Note: the PDK is modified. The flow below ran on ASAP7 with modified .lib files, in which the cells' delays, pin capacitances and power were randomly rescaled. The results are therefore not those of the original ASAP7. The other PDK files (.lef, .gds, wire RC) are unchanged.

$ cat src/rtl/rl_fifo_1r1w.sv
// ============================================================================
// Module   : rl_fifo_1r1w
// Brief    : Single-clock FIFO using an external 1R1W RAM with 1-cycle read
//            latency, plus a 2-entry output buffer. Optional push bypass
//            into the output buffer is enabled by RL_FIFO_1R1W_BYPASS_EN.
// Revision : 1.0 - initial release
// ============================================================================
`default_nettype none

module rl_fifo_1r1w #(
    parameter int ABITS    = 4,
    parameter int DBITS    = 32,
    parameter int AF_LEVEL = 2**ABITS
) (
    input  logic                 clk_i,
    input  logic                 rst_ni,
    input  logic                 clr_i,
    input  logic [DBITS-1:0]     d_i,
    input  logic                 valid_i,
    output logic                 ready_o,
    output logic [DBITS-1:0]     q_o,
    output logic                 valid_o,
    input  logic                 ready_i,
    output logic [ABITS-1:0]     ram_waddr_o,
    output logic [DBITS-1:0]     ram_din_o,
    output logic                 ram_we_o,
    output logic [(DBITS+7)/8-1:0] ram_be_o,
    output logic [ABITS-1:0]     ram_raddr_o,
    output logic                 ram_re_o,
    input  logic [DBITS-1:0]     ram_dout_i,
    output logic [ABITS+1:0]     count_o,
    output logic                 empty_o,
    output logic                 full_o,
    output logic                 almost_full_o
);

    localparam int               c_BEW = (DBITS+7)/8;
    localparam logic [ABITS+1:0] c_CAP = (ABITS+2)'(2**ABITS + 2);
    localparam logic [ABITS+1:0] c_AF  = (ABITS+2)'(AF_LEVEL);

    logic [ABITS-1:0] wptr_q, wptr_d, rptr_q, rptr_d;
    logic [ABITS:0]   ram_cnt_q, ram_cnt_d;
    logic [ABITS+1:0] count_q, count_d;
    logic             infl_q, infl_d;
    logic [1:0]       buf_cnt_q, buf_cnt_d;
    logic [DBITS-1:0] buf0_q, buf0_d, buf1_q, buf1_d;

    logic             w_full, w_push, w_pop, w_byp, w_wr, w_rd, w_in_v;
    logic [2:0]       w_pend;
    logic [DBITS-1:0] w_in;

    assign w_full = (count_q == c_CAP);
    assign w_push = rst_ni && valid_i && !w_full;
    assign w_pop  = ready_i && (buf_cnt_q != 2'd0);

    // Slots the buffer will still owe after this cycle's pop; a read is only
    // issued if its data is guaranteed a free slot on arrival.
    assign w_pend = {1'b0, buf_cnt_q} + {2'b00, infl_q} - {2'b00, w_pop};
    assign w_rd   = !clr_i && (ram_cnt_q != '0) && (w_pend < 3'd2);

`ifdef RL_FIFO_1R1W_BYPASS_EN
    assign w_byp  = w_push && (ram_cnt_q == '0) && !infl_q
                    && (({1'b0, buf_cnt_q} - {2'b00, w_pop}) < 3'd2);
`else
    assign w_byp  = 1'b0;
`endif

    assign w_wr   = w_push && !w_byp && !clr_i;
    assign w_in_v = infl_q || w_byp;
    assign w_in   = infl_q ? ram_dout_i : d_i;

    always_comb begin
        wptr_d    = wptr_q + ABITS'(w_wr);
        rptr_d    = rptr_q + ABITS'(w_rd);
        ram_cnt_d = ram_cnt_q + (ABITS+1)'(w_wr) - (ABITS+1)'(w_rd);
        count_d   = count_q + (ABITS+2)'(w_push) - (ABITS+2)'(w_pop);
        infl_d    = w_rd;
        buf0_d    = buf0_q;
        buf1_d    = buf1_q;
        buf_cnt_d = buf_cnt_q;
        if (w_pop) begin
            buf0_d    = buf1_q;
            buf_cnt_d = buf_cnt_d - 2'd1;
        end
        if (w_in_v) begin
            if (buf_cnt_d == 2'd0) buf0_d = w_in;
            else                   buf1_d = w_in;
            buf_cnt_d = buf_cnt_d + 2'd1;
        end
        if (clr_i) begin
            wptr_d    = '0;
            rptr_d    = '0;
            ram_cnt_d = '0;
            count_d   = '0;
            infl_d    = 1'b0;
            buf0_d    = '0;
            buf1_d    = '0;
            buf_cnt_d = 2'd0;
        end
    end

    always_ff @(posedge clk_i or negedge rst_ni) begin
        if (!rst_ni) begin
            wptr_q    <= '0;
            rptr_q    <= '0;
            ram_cnt_q <= '0;
            count_q   <= '0;
            infl_q    <= 1'b0;
            buf0_q    <= '0;
            buf1_q    <= '0;
            buf_cnt_q <= 2'd0;
        end else begin
            wptr_q    <= wptr_d;
            rptr_q    <= rptr_d;
            ram_cnt_q <= ram_cnt_d;
            count_q   <= count_d;
            infl_q    <= infl_d;
            buf0_q    <= buf0_d;
            buf1_q    <= buf1_d;
            buf_cnt_q <= buf_cnt_d;
        end
    end

    assign ready_o       = !w_full;
    assign q_o           = buf0_q;
    assign valid_o       = (buf_cnt_q != 2'd0);
    assign ram_waddr_o   = wptr_q;
    assign ram_din_o     = d_i;
    assign ram_we_o      = w_wr;
    assign ram_be_o      = {c_BEW{1'b1}};
    assign ram_raddr_o   = rptr_q;
    assign ram_re_o      = w_rd;
    assign count_o       = count_q;
    assign empty_o       = (count_q == '0);
    assign full_o        = w_full;
    assign almost_full_o = (count_q >= c_AF);

endmodule

`default_nettype wire

$ cat config.mk
export PLATFORM = asap7
export DESIGN_NAME = rl_fifo_1r1w
export DESIGN_NICKNAME = d
export VERILOG_FILES = /design/src/rtl/rl_fifo_1r1w.sv
export SDC_FILE = /design/constraint.sdc
export NUM_CORES = 1
export LEC_CHECK = 0
export BUFFER_PORTS_ARGS = -buffer_cell BUFx4_ASAP7_75t_R
export CAP_MARGIN = 25
export CORE_ASPECT_RATIO = 1.2
export CORE_UTILIZATION = 51
export CORNER = TC
export CTS_CLUSTER_DIAMETER = 25
export CTS_CLUSTER_SIZE = 12
export DETAILED_ROUTE_END_ITERATION = 16
export GPL_TIMING_DRIVEN = 0
export PLACE_DENSITY_LB_ADDON = 0.1
export SYNTH_ARGS = -nofsm -noshare
export SYNTH_HDL_FRONTEND = slang
export SYNTH_SLANG_ARGS = --single-unit
export TC_NLDM_LIB_FILES = /design/modified/asap7sc7p5t_AO_RVT_TT_nldm_211120.lib /design/modified/asap7sc7p5t_INVBUF_RVT_TT_nldm_220122.lib /design/modified/asap7sc7p5t_OA_RVT_TT_nldm_211120.lib /design/modified/asap7sc7p5t_SIMPLE_RVT_TT_nldm_211120.lib /design/modified/asap7sc7p5t_SEQ_RVT_TT_nldm_220123.lib
$ cat constraint.sdc
# times in ps, capacitances in fF
create_clock -name clk_i -period 360 [get_ports clk_i]
set_input_delay 72 -clock clk_i [delete_from_list [all_inputs] [get_ports clk_i]]
set_output_delay 72 -clock clk_i [all_outputs]
set_load 1 [all_outputs]
$ cat asap7_excerpts/config.mk
# Some lines of asap7/config.mk
# The design's config.mk overrides what is set with ?=.
export DONT_USE_CELLS          = *x1p*_ASAP7* *xp*_ASAP7*
export DONT_USE_CELLS          += SDF* ICG*
export PLACE_DENSITY ?= 0.60
export MIN_ROUTING_LAYER       ?= M2
export MIN_CLK_ROUTING_LAYER   ?= M4
export MAX_ROUTING_LAYER       ?= M7
$ cat asap7_excerpts/tech.lef
# Some lines of asap7/lef/asap7_tech_1x_201209.lef
LAYER M2
  TYPE ROUTING ;
  DIRECTION HORIZONTAL ;
  WIDTH 0.018 ;
  PITCH 0.045 0.036 ;
END M2
LAYER M3
  TYPE ROUTING ;
  DIRECTION VERTICAL ;
  PITCH 0.036 ;
  WIDTH 0.018 ;
END M3
LAYER M4
  TYPE ROUTING ;
  DIRECTION HORIZONTAL ;
  PITCH 0.048 ;
  WIDTH 0.024 ;
END M4
LAYER M5
  TYPE ROUTING ;
  DIRECTION VERTICAL ;
  PITCH 0.048 ;
  WIDTH 0.024 ;
END M5
LAYER M6
  TYPE ROUTING ;
  DIRECTION HORIZONTAL ;
  PITCH 0.064 ;
  WIDTH 0.032 ;
END M6
LAYER M7
  TYPE ROUTING ;
  DIRECTION VERTICAL ;
  PITCH 0.064 ;
  WIDTH 0.032 ;
  TYPE ROUTING ;
  DIRECTION VERTICAL ;
END M7
# Some lines of asap7/lef/asap7sc7p5t_28_R_1x_220121a.lef
SITE asap7sc7p5t
  CLASS CORE ;
  SIZE 0.054 BY 0.270 ;
END asap7sc7p5t
$ cat asap7_excerpts/setRC.tcl
# Some lines of asap7/setRC.tcl
# kohm/um and fF/um, for estimates until the routed wires are extracted.
set_layer_rc -layer M2 -resistance 4.62311E-02 -capacitance 1.84542E-01
set_layer_rc -layer M3 -resistance 3.63251E-02 -capacitance 1.53955E-01
set_layer_rc -layer M4 -resistance 2.03083E-02 -capacitance 1.89434E-01
set_layer_rc -layer M5 -resistance 1.93005E-02 -capacitance 1.71593E-01
set_layer_rc -layer M6 -resistance 1.18619E-02 -capacitance 1.76146E-01
set_layer_rc -layer M7 -resistance 1.25311E-02 -capacitance 1.47030E-01
set_wire_rc -signal -resistance 3.23151E-02 -capacitance 1.73323E-01
set_wire_rc -clock -resistance 5.13971E-02 -capacitance 1.44549E-01
$ cat asap7_excerpts/modified/cells.lib
/* modified .lib: these are not the original PDK's values */
/* An excerpt, not the whole library; the values are the modified ones that the flow read. It holds,
   for a selection of cell families, the type with the most instances after synthesis. Some cells of
   the worst setup path after synthesis are included. Delay tables are given for some arcs of that
   path, cut to the rows and columns near its slews and loads. Of an arc's conditions, only those
   that set its delay on the path are kept. The other tables are samples, cut to their first index
   points. Units and nominal conditions, the same in each file, are given once. Everything else is
   left out. */
/* /design/modified/asap7sc7p5t_AO_RVT_TT_nldm_211120.lib (modified) */
library (asap7sc7p5t_AO_RVT_TT_nldm_211120) {
  delay_model : table_lookup;
  capacitive_load_unit (1,ff);
  leakage_power_unit : "1pW";
  time_unit : "1ps";
  voltage_unit : "1V";
  nom_voltage : 0.7;
  lu_table_template (delay_template_7x7_x1) {
    variable_1 : input_net_transition;
    variable_2 : total_output_net_capacitance;
  }
  cell (AO21x1_ASAP7_75t_R) {
    area : 0.08748;
    leakage_power () {
      value : 144.386;
    }
    pin (Y) {
      direction : output;
      function : "(A1 * A2) + (B)";
      timing () {
        related_pin : "B";
        timing_sense : positive_unate;
        timing_type : combinational;
        when : "(!A1 * A2)";
        cell_rise (delay_template_7x7_x1) {
          index_1 ("10, 20");
          index_2 ("0.72, 1.44");
          values ( \
            "10.0845, 12.0934", \
            "12.014, 14.029" \
          );
        }
      }
    }
    pin (A1) {
      direction : input;
      capacitance : 0.728393;
      rise_capacitance : 0.728393;
      fall_capacitance : 0.717197;
    }
    pin (A2) {
      direction : input;
      capacitance : 0.746726;
      rise_capacitance : 0.746726;
      fall_capacitance : 0.746189;
    }
    pin (B) {
      direction : input;
      capacitance : 0.747665;
      rise_capacitance : 0.739508;
      fall_capacitance : 0.747665;
    }
  }
}
/* /design/modified/asap7sc7p5t_INVBUF_RVT_TT_nldm_220122.lib (modified) */
library (asap7sc7p5t_INVBUF_RVT_TT_nldm_211120) {
  lu_table_template (delay_template_7x7_x1) {
    variable_1 : input_net_transition;
    variable_2 : total_output_net_capacitance;
  }
  cell (BUFx2_ASAP7_75t_R) {
    area : 0.0729;
    leakage_power () {
      value : 143.247;
    }
    pin (Y) {
      direction : output;
      function : "A";
      timing () {
        related_pin : "A";
        timing_sense : positive_unate;
        timing_type : combinational;
        cell_fall (delay_template_7x7_x1) {
          index_1 ("5, 10, 20");
          index_2 ("2.88, 5.76, 11.52");
          values ( \
            "18.29, 22.7634, 30.9899", \
            "19.741, 24.2149, 32.4418", \
            "22.7962, 27.2132, 35.5268" \
          );
        }
      }
    }
    pin (A) {
      direction : input;
      capacitance : 0.683877;
      rise_capacitance : 0.683877;
      fall_capacitance : 0.683814;
    }
  }
  cell (INVx1_ASAP7_75t_R) {
    area : 0.04374;
    leakage_power () {
      value : 74.6918;
    }
    pin (Y) {
      direction : output;
      function : "!A";
      timing () {
        related_pin : "A";
        timing_sense : negative_unate;
        timing_type : combinational;
        cell_rise (delay_template_7x7_x1) {
          index_1 ("20, 40");
          index_2 ("1.44, 2.88, 5.76");
          values ( \
            "15.7267, 21.7995, 33.4312", \
            "21.3196, 29.0832, 41.1608" \
          );
        }
      }
    }
    pin (A) {
      direction : input;
      capacitance : 0.855501;
      rise_capacitance : 0.855501;
      fall_capacitance : 0.855113;
    }
  }
}
/* /design/modified/asap7sc7p5t_OA_RVT_TT_nldm_211120.lib (modified) */
library (asap7sc7p5t_OA_RVT_TT_nldm_211120) {
  lu_table_template (delay_template_7x7_x1) {
    variable_1 : input_net_transition;
    variable_2 : total_output_net_capacitance;
  }
  power_lut_template (power_template_7x7_x1) {
    variable_1 : input_transition_time;
    variable_2 : total_output_net_capacitance;
  }
  cell (OA211x2_ASAP7_75t_R) {
    area : 0.11664;
    leakage_power () {
      value : 166.368;
    }
    pin (Y) {
      direction : output;
      function : "(A1 * B * C) + (A2 * B * C)";
      timing () {
        related_pin : "A1";
        timing_sense : positive_unate;
        timing_type : combinational;
        cell_rise (delay_template_7x7_x1) {
          index_1 ("5, 10");
          index_2 ("1.44, 2.88");
          values ( \
            "16.1505, 18.7208", \
            "17.0155, 19.589" \
          );
        }
      }
      internal_power () {
        related_pin : "C";
        when : "(!A1 * A2 * B)";
        rise_power (power_template_7x7_x1) {
          index_1 ("5, 10, 20");
          index_2 ("1.44, 2.88");
          values ( \
            "0.138663, 0.143217", \
            "0.13721, 0.141868", \
            "0.136176, 0.140476" \
          );
        }
      }
    }
    pin (A1) {
      direction : input;
      capacitance : 0.629639;
      rise_capacitance : 0.623229;
      fall_capacitance : 0.629639;
    }
    pin (A2) {
      direction : input;
      capacitance : 0.666811;
      rise_capacitance : 0.66648;
      fall_capacitance : 0.666811;
    }
    pin (B) {
      direction : input;
      capacitance : 0.508017;
      rise_capacitance : 0.508017;
      fall_capacitance : 0.499938;
    }
    pin (C) {
      direction : input;
      capacitance : 0.521746;
      rise_capacitance : 0.521746;
      fall_capacitance : 0.510654;
    }
  }
}
/* /design/modified/asap7sc7p5t_SIMPLE_RVT_TT_nldm_211120.lib (modified) */
library (asap7sc7p5t_SIMPLE_RVT_TT_nldm_211120) {
  lu_table_template (delay_template_7x7_x1) {
    variable_1 : input_net_transition;
    variable_2 : total_output_net_capacitance;
  }
  power_lut_template (power_template_7x7_x1) {
    variable_1 : input_transition_time;
    variable_2 : total_output_net_capacitance;
  }
  cell (AND2x2_ASAP7_75t_R) {
    area : 0.08748;
    leakage_power () {
      value : 161.769;
    }
    pin (Y) {
      direction : output;
      function : "(A * B)";
      timing () {
        related_pin : "B";
        timing_sense : positive_unate;
        timing_type : combinational;
        cell_fall (delay_template_7x7_x1) {
          index_1 ("5, 10");
          index_2 ("1.44, 2.88");
          values ( \
            "12.9252, 15.0294", \
            "14.0746, 16.1905" \
          );
        }
      }
    }
    pin (A) {
      direction : input;
      capacitance : 0.647657;
      rise_capacitance : 0.647657;
      fall_capacitance : 0.629938;
    }
    pin (B) {
      direction : input;
      capacitance : 0.705271;
      rise_capacitance : 0.704874;
      fall_capacitance : 0.705271;
    }
  }
  cell (FAx1_ASAP7_75t_R) {
    area : 0.20412;
    leakage_power () {
      value : 184.604;
    }
    pin (CON) {
      direction : output;
      function : "(!A * !B) + (!A * !CI) + (!B * !CI)";
      timing () {
        related_pin : "CI";
        timing_sense : negative_unate;
        timing_type : combinational;
        when : "(A * !B)";
        cell_fall (delay_template_7x7_x1) {
          index_1 ("10, 20");
          index_2 ("0.72, 1.44, 2.88");
          values ( \
            "10.5733, 13.4454, 19.0709", \
            "12.6532, 15.5434, 21.2324" \
          );
        }
      }
    }
    pin (SN) {
      direction : output;
      function : "(A * B * !CI) + (A * !B * CI) + (!A * B * CI) + (!A * !B * !CI)";
    }
    pin (A) {
      direction : input;
      capacitance : 2.00966;
      rise_capacitance : 2.00562;
      fall_capacitance : 2.00966;
    }
    pin (B) {
      direction : input;
      capacitance : 2.19638;
      rise_capacitance : 2.19545;
      fall_capacitance : 2.19638;
    }
    pin (CI) {
      direction : input;
      capacitance : 1.64391;
      rise_capacitance : 1.64153;
      fall_capacitance : 1.64391;
    }
  }
  cell (NAND2x1_ASAP7_75t_R) {
    area : 0.08748;
    leakage_power () {
      value : 89.4108;
    }
    pin (Y) {
      direction : output;
      function : "(!A) + (!B)";
      timing () {
        related_pin : "B";
        timing_sense : negative_unate;
        timing_type : combinational;
        cell_rise (delay_template_7x7_x1) {
          index_1 ("10, 20, 40");
          index_2 ("0.72, 1.44, 2.88, 5.76");
          values ( \
            "8.02798, 10.4032, 15.0434, 24.1678", \
            "10.5136, 13.2561, 17.8947, 26.9788", \
            "14.043, 17.7847, 23.6101, 33.0348" \
          );
        }
      }
      internal_power () {
        related_pin : "B";
        rise_power (power_template_7x7_x1) {
          index_1 ("5, 10");
          index_2 ("0.72, 1.44, 2.88");
          values ( \
            "0.25788, 0.268139, 0.276447", \
            "0.247735, 0.255772, 0.265069" \
          );
        }
      }
    }
    pin (A) {
      direction : input;
      capacitance : 0.92087;
      rise_capacitance : 0.92087;
      fall_capacitance : 0.887193;
    }
    pin (B) {
      direction : input;
      capacitance : 0.921008;
      rise_capacitance : 0.919624;
      fall_capacitance : 0.921008;
    }
  }
  cell (NOR2x1_ASAP7_75t_R) {
    area : 0.08748;
    leakage_power () {
      value : 87.8072;
    }
    pin (Y) {
      direction : output;
      function : "(!A * !B)";
      timing () {
        related_pin : "A";
        timing_sense : negative_unate;
        timing_type : combinational;
        cell_rise (delay_template_7x7_x1) {
          index_1 ("5, 10, 20");
          index_2 ("0.72, 1.44");
          values ( \
            "7.12204, 9.27502", \
            "8.27587, 10.4459", \
            "10.1078, 12.5224" \
          );
        }
      }
    }
    pin (A) {
      direction : input;
      capacitance : 1.19162;
      rise_capacitance : 1.14685;
      fall_capacitance : 1.19162;
    }
    pin (B) {
      direction : input;
      capacitance : 1.21044;
      rise_capacitance : 1.21044;
      fall_capacitance : 1.2075;
    }
  }
  cell (OR3x1_ASAP7_75t_R) {
    area : 0.08748;
    leakage_power () {
      value : 165.961;
    }
    pin (Y) {
      direction : output;
      function : "(A) + (B) + (C)";
      timing () {
        related_pin : "A";
        timing_sense : positive_unate;
        timing_type : combinational;
        cell_fall (delay_template_7x7_x1) {
          index_1 ("20, 40, 80");
          index_2 ("2.88, 5.76");
          values ( \
            "38.7651, 48.9711", \
            "44.3262, 54.5046", \
            "52.6663, 63.2253" \
          );
        }
      }
    }
    pin (A) {
      direction : input;
      capacitance : 0.567849;
      rise_capacitance : 0.567849;
      fall_capacitance : 0.565836;
    }
    pin (B) {
      direction : input;
      capacitance : 0.53094;
      rise_capacitance : 0.520073;
      fall_capacitance : 0.53094;
    }
    pin (C) {
      direction : input;
      capacitance : 0.531214;
      rise_capacitance : 0.519334;
      fall_capacitance : 0.531214;
    }
  }
  cell (TIEHIx1_ASAP7_75t_R) {
    area : 0.04374;
    leakage_power () {
      value : 0.754076;
    }
    pin (H) {
      direction : output;
      function : "1";
    }
  }
  cell (XNOR2x2_ASAP7_75t_R) {
    area : 0.16038;
    leakage_power () {
      value : 250.729;
    }
    pin (Y) {
      direction : output;
      function : "(A * B) + (!A * !B)";
      timing () {
        related_pin : "B";
        timing_sense : negative_unate;
        timing_type : combinational;
        when : "!A";
        cell_fall (delay_template_7x7_x1) {
          index_1 ("5, 10, 20, 40, 80");
          index_2 ("1.44, 2.88, 5.76");
          values ( \
            "27.6449, 30.6049, 35.4173", \
            "28.8466, 31.7792, 36.596", \
            "30.9729, 33.9252, 38.7356", \
            "34.1511, 37.0995, 41.9059", \
            "38.7108, 41.6379, 46.4296" \
          );
        }
      }
    }
    pin (A) {
      direction : input;
      capacitance : 1.07965;
      rise_capacitance : 1.07492;
      fall_capacitance : 1.07965;
    }
    pin (B) {
      direction : input;
      capacitance : 1.04379;
      rise_capacitance : 1.04379;
      fall_capacitance : 0.927705;
    }
  }
}
/* /design/modified/asap7sc7p5t_SEQ_RVT_TT_nldm_220123.lib (modified) */
library (asap7sc7p5t_SEQ_RVT_TT_nldm_220123) {
  lu_table_template (delay_template_7x7) {
    variable_1 : input_net_transition;
    variable_2 : total_output_net_capacitance;
  }
  power_lut_template (passive_power_template_7x1) {
    variable_1 : input_transition_time;
  }
  cell (DFFASRHQNx1_ASAP7_75t_R) {
    area : 0.37908;
    leakage_power () {
      value : 458.802;
    }
    pin (QN) {
      direction : output;
      function : "IQN";
      timing () {
        related_pin : "CLK";
        timing_sense : non_unate;
        timing_type : rising_edge;
        cell_rise (delay_template_7x7) {
          index_1 ("5, 10, 20");
          index_2 ("0.72, 1.44, 2.88");
          values ( \
            "29.233, 32.1894, 37.0509", \
            "30.2161, 33.1715, 38.0363", \
            "32.1287, 35.0939, 39.9535" \
          );
        }
      }
    }
    pin (CLK) {
      direction : input;
      capacitance : 0.569366;
      rise_capacitance : 0.569366;
      fall_capacitance : 0.567148;
      internal_power () {
        when : "(!D * !RESETN * !SETN * !QN)";
        rise_power (passive_power_template_7x1) {
          index_1 ("5, 10");
          values ( \
            "0.232302, 0.229774" \
          );
        }
      }
    }
    pin (D) {
      direction : input;
      capacitance : 0.690865;
      rise_capacitance : 0.690865;
      fall_capacitance : 0.687269;
    }
    pin (RESETN) {
      direction : input;
      capacitance : 0.909942;
      rise_capacitance : 0.909942;
      fall_capacitance : 0.906909;
    }
    pin (SETN) {
      direction : input;
      capacitance : 1.32772;
      rise_capacitance : 1.32501;
      fall_capacitance : 1.32772;
    }
    ff (IQN,IQNN) {
      clear : "!SETN";
      clocked_on : "CLK";
      next_state : "!D";
      preset : "!RESETN";
    }
  }
}
(results with the modified .lib)
* Word level (Yosys, flattened, before mapping)
Cells that the tools add are included. Widths: inputs -> output; s select.
Storage, ports and cells: logic and storage cells 51, input bits 69, output and inout bits 89, register bits after elaboration 86
Cells by class: mux-type cells 15, equality and inequality tests 2, add/sub/neg operators 10, reduce and logical (&&, ||, !) cells 14, order comparisons 2
Operator list (count):
- $mux 32 | 7
- $add 4x1->4 | 2
- $mux 4 | 2
- $add 6x1->6 | 1
- $eq 6x5->1 const B | 1
- $ge 6x5->1 const B | 1
- $logic_and 1x1->1 | 6
- $logic_not 6->1 | 1
- $mux 2 | 3
- $mux 6 | 1
- $sub 6x1->6 | 1
- $add 5x1->5 | 1
- $mux 5 | 1
- $reduce_bool 5->1 | 1
- $sub 5x1->5 | 1
- $reduce_bool 2->1 | 2
- $add 2x1->3 | 1
- $lt 3x2->1 const B | 1
- $sub 3x1->3 | 1
- $add 2x1->2 const B | 1
- $logic_not 1->1 | 2
- $logic_not 2->1 | 1
- $ne 2x2->1 const B | 1
- $reduce_and 2->1 | 1
- 2 further kinds | 2

* Logic depth before layout (Yosys ltp)
word-level depth 7, depth in mapped cells 12, gate-level depth less buffers 12

* Least setup slack after synthesis
OpenSTA, ideal clock, no wires.
path type input -> register, start input clr_i, end register ram_cnt_q[4], setup slack 27.4 ps, setup time 4.2 ps, arrival 328.4 ps, buffers on the path 1, stages 11, path through BUFx2 -> OR3x1 -> INVx1 -> XNOR2x2 -> NAND2x1 -> FAx1 -> INVx1 -> AND4x1 -> AO21x1 -> XNOR2x2 -> AND2x2
On the way: cells in the longest elaborated chain, start to end 5
RTL lines:
- start: declaration | line 17 | input logic clr_i,
- $logic_not 1->1 | line 59 | assign w_rd = !clr_i && (ram_cnt_q != '0) && (w_pend < 3'd2);
- $logic_and 1x1->1 (2 in a row) | line 59
- via ram_re_o | line 29 | output logic ram_re_o,
- $sub 5x1->5 | line 75 | ram_cnt_d = ram_cnt_q + (ABITS+1)'(w_wr) - (ABITS+1)'(w_rd);
- $mux 5 | line 90 | if (clr_i) begin
- via ram_cnt_d[4] | line 42 | logic [ABITS:0] ram_cnt_q, ram_cnt_d;
- end signal: assignment | line 115 | ram_cnt_q <= ram_cnt_d;
- end: declaration | line 42
The timed path passes the listed nets, and every way through them passes these cells. A chain may end at the register's enable or synchronous reset.

* Worst setup path after layout
start input rst_ni, end output ram_we_o
On the way: cells in the longest elaborated chain, start to end 3
RTL lines:
- start: declaration | line 16 | input logic rst_ni,
- $logic_and 1x1->1 (2 in a row) | line 53 | assign w_push = rst_ni && valid_i && !w_full;
- $logic_and 1x1->1 | line 68 | assign w_wr = w_push && !w_byp && !clr_i;
- end: declaration | line 26 | output logic ram_we_o,
No other way between the ends.

* The excerpt's cells in the synthesized netlist
Cells by type:
- DFFASRHQNx1 | count 86, total area 32.601 µm²
- NAND2x1 | count 76, total area 6.648 µm²
- BUFx2 | count 65, total area 4.738 µm²
- OA211x2 | count 64, total area 7.465 µm²
- INVx1 | count 52, total area 2.274 µm²
- AND2x2 | count 48, total area 4.199 µm²
- AO21x1 | count 39, total area 3.412 µm²
- XNOR2x2 | count 13, total area 2.085 µm²
- NOR2x1 | count 7, total area 0.612 µm²
- OR3x1 | count 5, total area 0.437 µm²
- FAx1 | count 2, total area 0.408 µm²
- TIEHIx1 | count 1, total area 0.044 µm²
- other types (23) | count 40, total area 4.651 µm²
- total | count 498, total area 69.576 µm²

* Slew, load and delay along the worst setup path after synthesis
OpenSTA, ideal clock, no wires.
Start of the path: path type input -> register, input arrival 72.0 ps
Arc by arc:
- BUFx2 | arc A->Y, transitions fall->fall, slew at the input 0.0 ps, load 8.16 fF, cell delay 24.7 ps, arrival at the output 96.7 ps
- OR3x1 | arc A->Y, transitions fall->fall, slew at the input 26.7 ps, load 3.30 fF, cell delay 42.1 ps, arrival at the output 138.9 ps
- INVx1 | arc A->Y, transitions fall->rise, slew at the input 28.6 ps, load 5.54 fF, cell delay 35.9 ps, arrival at the output 174.7 ps
- XNOR2x2 | arc B->Y, transitions rise->fall, slew at the input 54.2 ps, load 1.85 fF, cell delay 36.6 ps, arrival at the output 211.4 ps
- NAND2x1 | arc B->Y, transitions fall->rise, slew at the input 11.1 ps, load 1.64 fF, cell delay 11.4 ps, arrival at the output 222.7 ps
- FAx1 | arc CI->CON, transitions rise->fall, slew at the input 17.0 ps, load 1.57 fF, cell delay 15.4 ps, arrival at the output 238.2 ps
- INVx1 | arc A->Y, transitions fall->rise, slew at the input 23.1 ps, load 1.87 fF, cell delay 18.5 ps, arrival at the output 256.7 ps
- AND4x1 | arc A->Y, transitions rise->rise, slew at the input 22.7 ps, load 0.74 fF, cell delay 21.1 ps, arrival at the output 277.7 ps
- AO21x1 | arc B->Y, transitions rise->rise, slew at the input 10.2 ps, load 1.04 fF, cell delay 11.0 ps, arrival at the output 288.8 ps
- XNOR2x2 | arc B->Y, transitions rise->fall, slew at the input 9.2 ps, load 0.71 fF, cell delay 27.2 ps, arrival at the output 315.9 ps
- AND2x2 | arc B->Y, transitions fall->fall, slew at the input 7.7 ps, load 0.69 fF, cell delay 12.4 ps, arrival at the output 328.4 ps
At the end point: arrival 328.4 ps, required time 355.8 ps, setup slack 27.4 ps

(results with the modified .lib)
==> Flow_metrics.wiki <==
{| class="wikitable"
! Metric !! Value
|-
| Outcome || finished clean
|-
| Number of top-level design ports || 158
|-
| Most used standard cell by instance count after synthesis || DFFASRHQNx1_ASAP7_75t_R
|-
| Total half-perimeter wirelength after legalization and detailed placement || 1.134 mm
|-
| Cell Pwr Density || 11880 nW/um^2
|-
| Warnings from Yosys || 1
|-
| Most Frequent Cell on Critical Path || AND2x2_ASAP7_75t_R
|-
| Pin count of the biggest net entering global routing || 89
|-
| Wire length of the first global-routing pass || 2.453 mm
|-
| TritonCTS Sinks || 86
|-
| Height of the die || 14.79 um
|-
| Static Leak || 84.48 nW
|-
| Number of buffers created by CTS || 9
|-
| Total wire length || 1.529 mm
|-
| Clk Tree Root Cell || BUFx4_ASAP7_75t_R
|-
| Antenna diodes || 0
|-
| Slew Viols, Final || 0
|-
| Number of vias per cell after detailed routing || 6.458
|-
| Post-Syn Area per Cell || 0.1397 um^2
|-
| Fill cell instance count of the final layout || 736
|-
| Critical-path cell list || BUFx4f > AND2x2 > AND2x2 > NAND2x2 > INVx4 > BUFx4
|-
| Bufs on Longest Clock Path || 2
|-
| Setup repair after global routing missed its margin || no
|-
| Count of buffers from port buffering || 120
|-
| Source-to-sink clock delay at the later pin of the worst-skew pair || 57 ps
|-
| Worst ir drop on vdd || 4.434 mV
|-
| Max-cap violations || 0
|-
| Final Hold Fails || 0
|-
| X dimension of the die || 12.66 um
|-
| Complex-gate fraction of the synthesized area || 16.85%
|-
| Area of the mapped netlist || 69.58 um^2
|-
| Synth top area share || 46.86%
|-
| Effective utilization at floorplan || 51.80%
|-
| Clock slew at reported path FFs || 24 ps
|-
| Predominant post-synthesis flop cell || DFFASRHQNx1_ASAP7_75t_R
|-
| Post-route core utilization || 66.92%
|-
| Startpoint of the most critical register-to-register path || buf_cnt_q[1]
|-
| Crit path depth || 6
|-
| Largest stage delay on the critical path || 59 ps
|-
| Post-detailed-route count of antenna-violating nets || 0
|-
| Post-route setup slack || 15.37 ps
|-
| Hold/Removal Path Class || in2reg
|-
| Main area contributors after synthesis || DFFASRHQNx1_ASAP7_75t_R (47%), OA211x2_ASAP7_75t_R (11%), NAND2x1_ASAP7_75t_R (9.6%)
|-
| Violation count after the first detailed-routing iteration || 153
|-
| End of the worst register-to-register path || ram_cnt_q[4]
|-
| Minimum period implied by the final worst setup slack || 344.6 ps
|-
| Post-CTS Setup Bufs || 0
|-
| Worst hold slack after final layout || 37.73 ps
|-
| Post-synthesis instance total || 498
|-
| CTS H-tree depth || 3
|-
| Count of hold-fix buffers inserted at cts || 0
|-
| CTS tree || done
|-
| Arrival time reported for the critical path endpoint || 273 ps
|-
| Drc violations || 0
|-
| Setup skew after layout || 3.998 ps
|-
| Sequential-to-total area share from yosys stat || 46.86%
|-
| Basic-gate share of the synthesized area counting and, or, nand and nor cells || 21.21%
|-
| Post-synth ARST share || 100.0%
|-
| Worst slew slack as a fraction of its limit || 30.29%
|-
| Number of global-route vias before repair || 5352
|-
| Number of buffers and inverters on the critical path || 3
|-
| Final Total Pwr || 0.001068 W
|-
| Worst setup path startpoint || rst_ni
|-
| Overall global routing resource usage || 10.03%
|-
| Number of register bits inferred by synthesis || 86
|-
| Proportion of layout cells with a drive suffix above 1 || 47.72%
|-
| CP max stage cell || BUFx4f_ASAP7_75t_R
|-
| Xor/xnor cell area share of the yosys netlist || 3.688%
|-
| Setup violators final || 0
|-
| Worst-margin pin slew || 223.1 ps
|-
| Count of nets after finishing || 789
|-
| Final routed wire length divided by cell count || 1.871 um
|-
| Setup CP Type || in2out
|-
| Standard-cell rows || 47
|-
| First-pass detailed-route iteration total || 4
|-
| Final weighted congestion of routability-driven global placement || 0.5539
|-
| Final period utilization || 95.73%
|-
| Placement Setup Slack || -23.17 ps
|-
| Global route total overflow || 0
|-
| Number of cells on the worst reg-to-reg path || 12
|-
| Dominant combinational cell family by area after synthesis || simple AND/OR/NAND/NOR gates
|-
| Critical Path End || ram_we_o
|-
| Adder and majority gate portion of the synthesized area || 0.5868%
|-
| Crit path required time || 288 ps
|-
| Total die area || 187.3 um^2
|-
| Area growth syn-to-layout || 29.19%
|-
| Library cell with the largest summed area after synthesis || DFFASRHQNx1_ASAP7_75t_R
|-
| Worst reg2reg setup slack || 35 ps
|-
| Capturing element type of the critical path || output pin
|-
| Family with the most delay on the worst path || buffers and inverters
|-
| Largest driver fanout on the critical path || 88
|-
| Via count || 5276
|-
| Maximum operating frequency || 2902 MHz
|-
| Post-cts resize count || 0
|-
| Commonest cells in the synthesized netlist || DFFASRHQNx1_ASAP7_75t_R (86), NAND2x1_ASAP7_75t_R (76), BUFx2_ASAP7_75t_R (65)
|-
| Startpoint Class || input port
|-
| Count of unique library cells instantiated by Yosys || 35
|-
| Core Footprint || 134.3 um^2
|}
-- cell type report --
cell class / count / area, um^2 / area share [%]
Sequential cell: 86 / 32.60 / 36.27
Tap cell: 94 / 2.741 / 3.049
Inverter: 55 / 2.508 / 2.790
Buffer: 67 / 4.972 / 5.531
Timing Repair Buffer: 120 / 12.26 / 13.64
Clock buffer: 12 / 1.137 / 1.265
Tie cell: 90 / 3.937 / 4.380
Multi-Input combinational cell: 289 / 29.45 / 32.77
Clock inverter: 4 / 0.2770 / 0.3082
-- cell usage in the layout (no fill, tap or decap), drive strengths merged --
cell / Yosys / final
NAND3: 1 / 1
BUF: 67 / 199
AO21: 39 / 39
AND5: 2 / 2
OA211: 64 / 64
AND4: 2 / 2
AOI211: 1 / 1
NAND2: 77 / 77
NOR2: 7 / 7
NOR3: 2 / 2
OR5: 3 / 3
OR3: 5 / 5
XOR2: 3 / 3
XNOR2: 13 / 13
OAI21: 1 / 1
AND3: 9 / 9
AND2: 48 / 48
AOI21: 3 / 3
DFFASRHQN: 86 / 86
TIEHI: 1 / 90
FA: 2 / 2
INV: 55 / 59
OR2: 3 / 3
OA21: 2 / 2
OR4: 2 / 2
-- metrics by stage --
step | cells | TNS [ps] | cell area (um^2)
after floorplan | 587 | 0 | 73.47
after global placement | 801 | -35.70 | 88.46
after detailed placement | 801 | -33.67 | 88.46
after CTS | 817 | 0 | 89.87
after global routing | 817 | 0 | 89.89
final | 817 | 0 | 89.89
-- worst register-to-register path, delay by kind of cell, from the launching register on --
family                     cells  stage delay [ps]
DFF                            1               49
buffers and inverters          2               63
and+or+nand+nor                4               89
adders and majority gates      1               17
xor gates and xnor gates       2               67
AOI/OAI and AO/OA              3               37
-- where the power goes --
part | leakage (nW) | total (W) | internal (W) | switching [W]
clock network | 1.75 | 0.000166 | 0.0000541 | 0.000112
logic | 62.6 | 0.000603 | 0.000331 | 0.000272
registers | 20.2 | 0.000299 | 0.000247 | 0.0000520
-- worst min path at each step --
stage	startpoint	end	slack, ps	cells past startpoint
floorplan	ram_waddr_o[2]	ram_waddr_o[2]	43	2
detailed placement	ram_waddr_o[2]	ram_waddr_o[2]	45	2
finish	clr_i	ram_waddr_o[3]	38	2
CTS	clr_i	ram_cnt_q[3]	37	2
global placement	ram_waddr_o[2]	ram_waddr_o[2]	46	2
global route	clr_i	ram_waddr_o[3]	35	2
-- state kept, by name, indices dropped and copies added, names as in the netlist --
register     cells
infl_q           1
ram_cnt_q        5
count_o          6
ram_waddr_o      4
buf1_q          32
buf_cnt_q        2
q_o             32
ram_raddr_o      4
-- cells by family (layout without fill, tap and decap cells) --
| logic type | count (synthesis) | count (layout) |
|---|---|---|
| buffers and inverters | 122 | 258 |
| adder cells (fa/ha/maj) | 2 | 2 |
| AND/OR/NAND/NOR | 161 | 161 |
| AO/OA/AOI/OAI | 110 | 110 |
| flip-flops | 86 | 86 |
| other | 1 | 90 |
| XOR/XNOR | 16 | 16 |
-- per-layer routing --
metal  up-vias  global-route usage [%]  wire, um
M7           -                       0         0
M6           0                       0         0
M5           2                   4.776       119
M4         140                   2.965       137
M3         376                   20.97       766
M2        2823                   20.35       506
M1        1935                       -         -
Power figures use the tool's default switching activity.
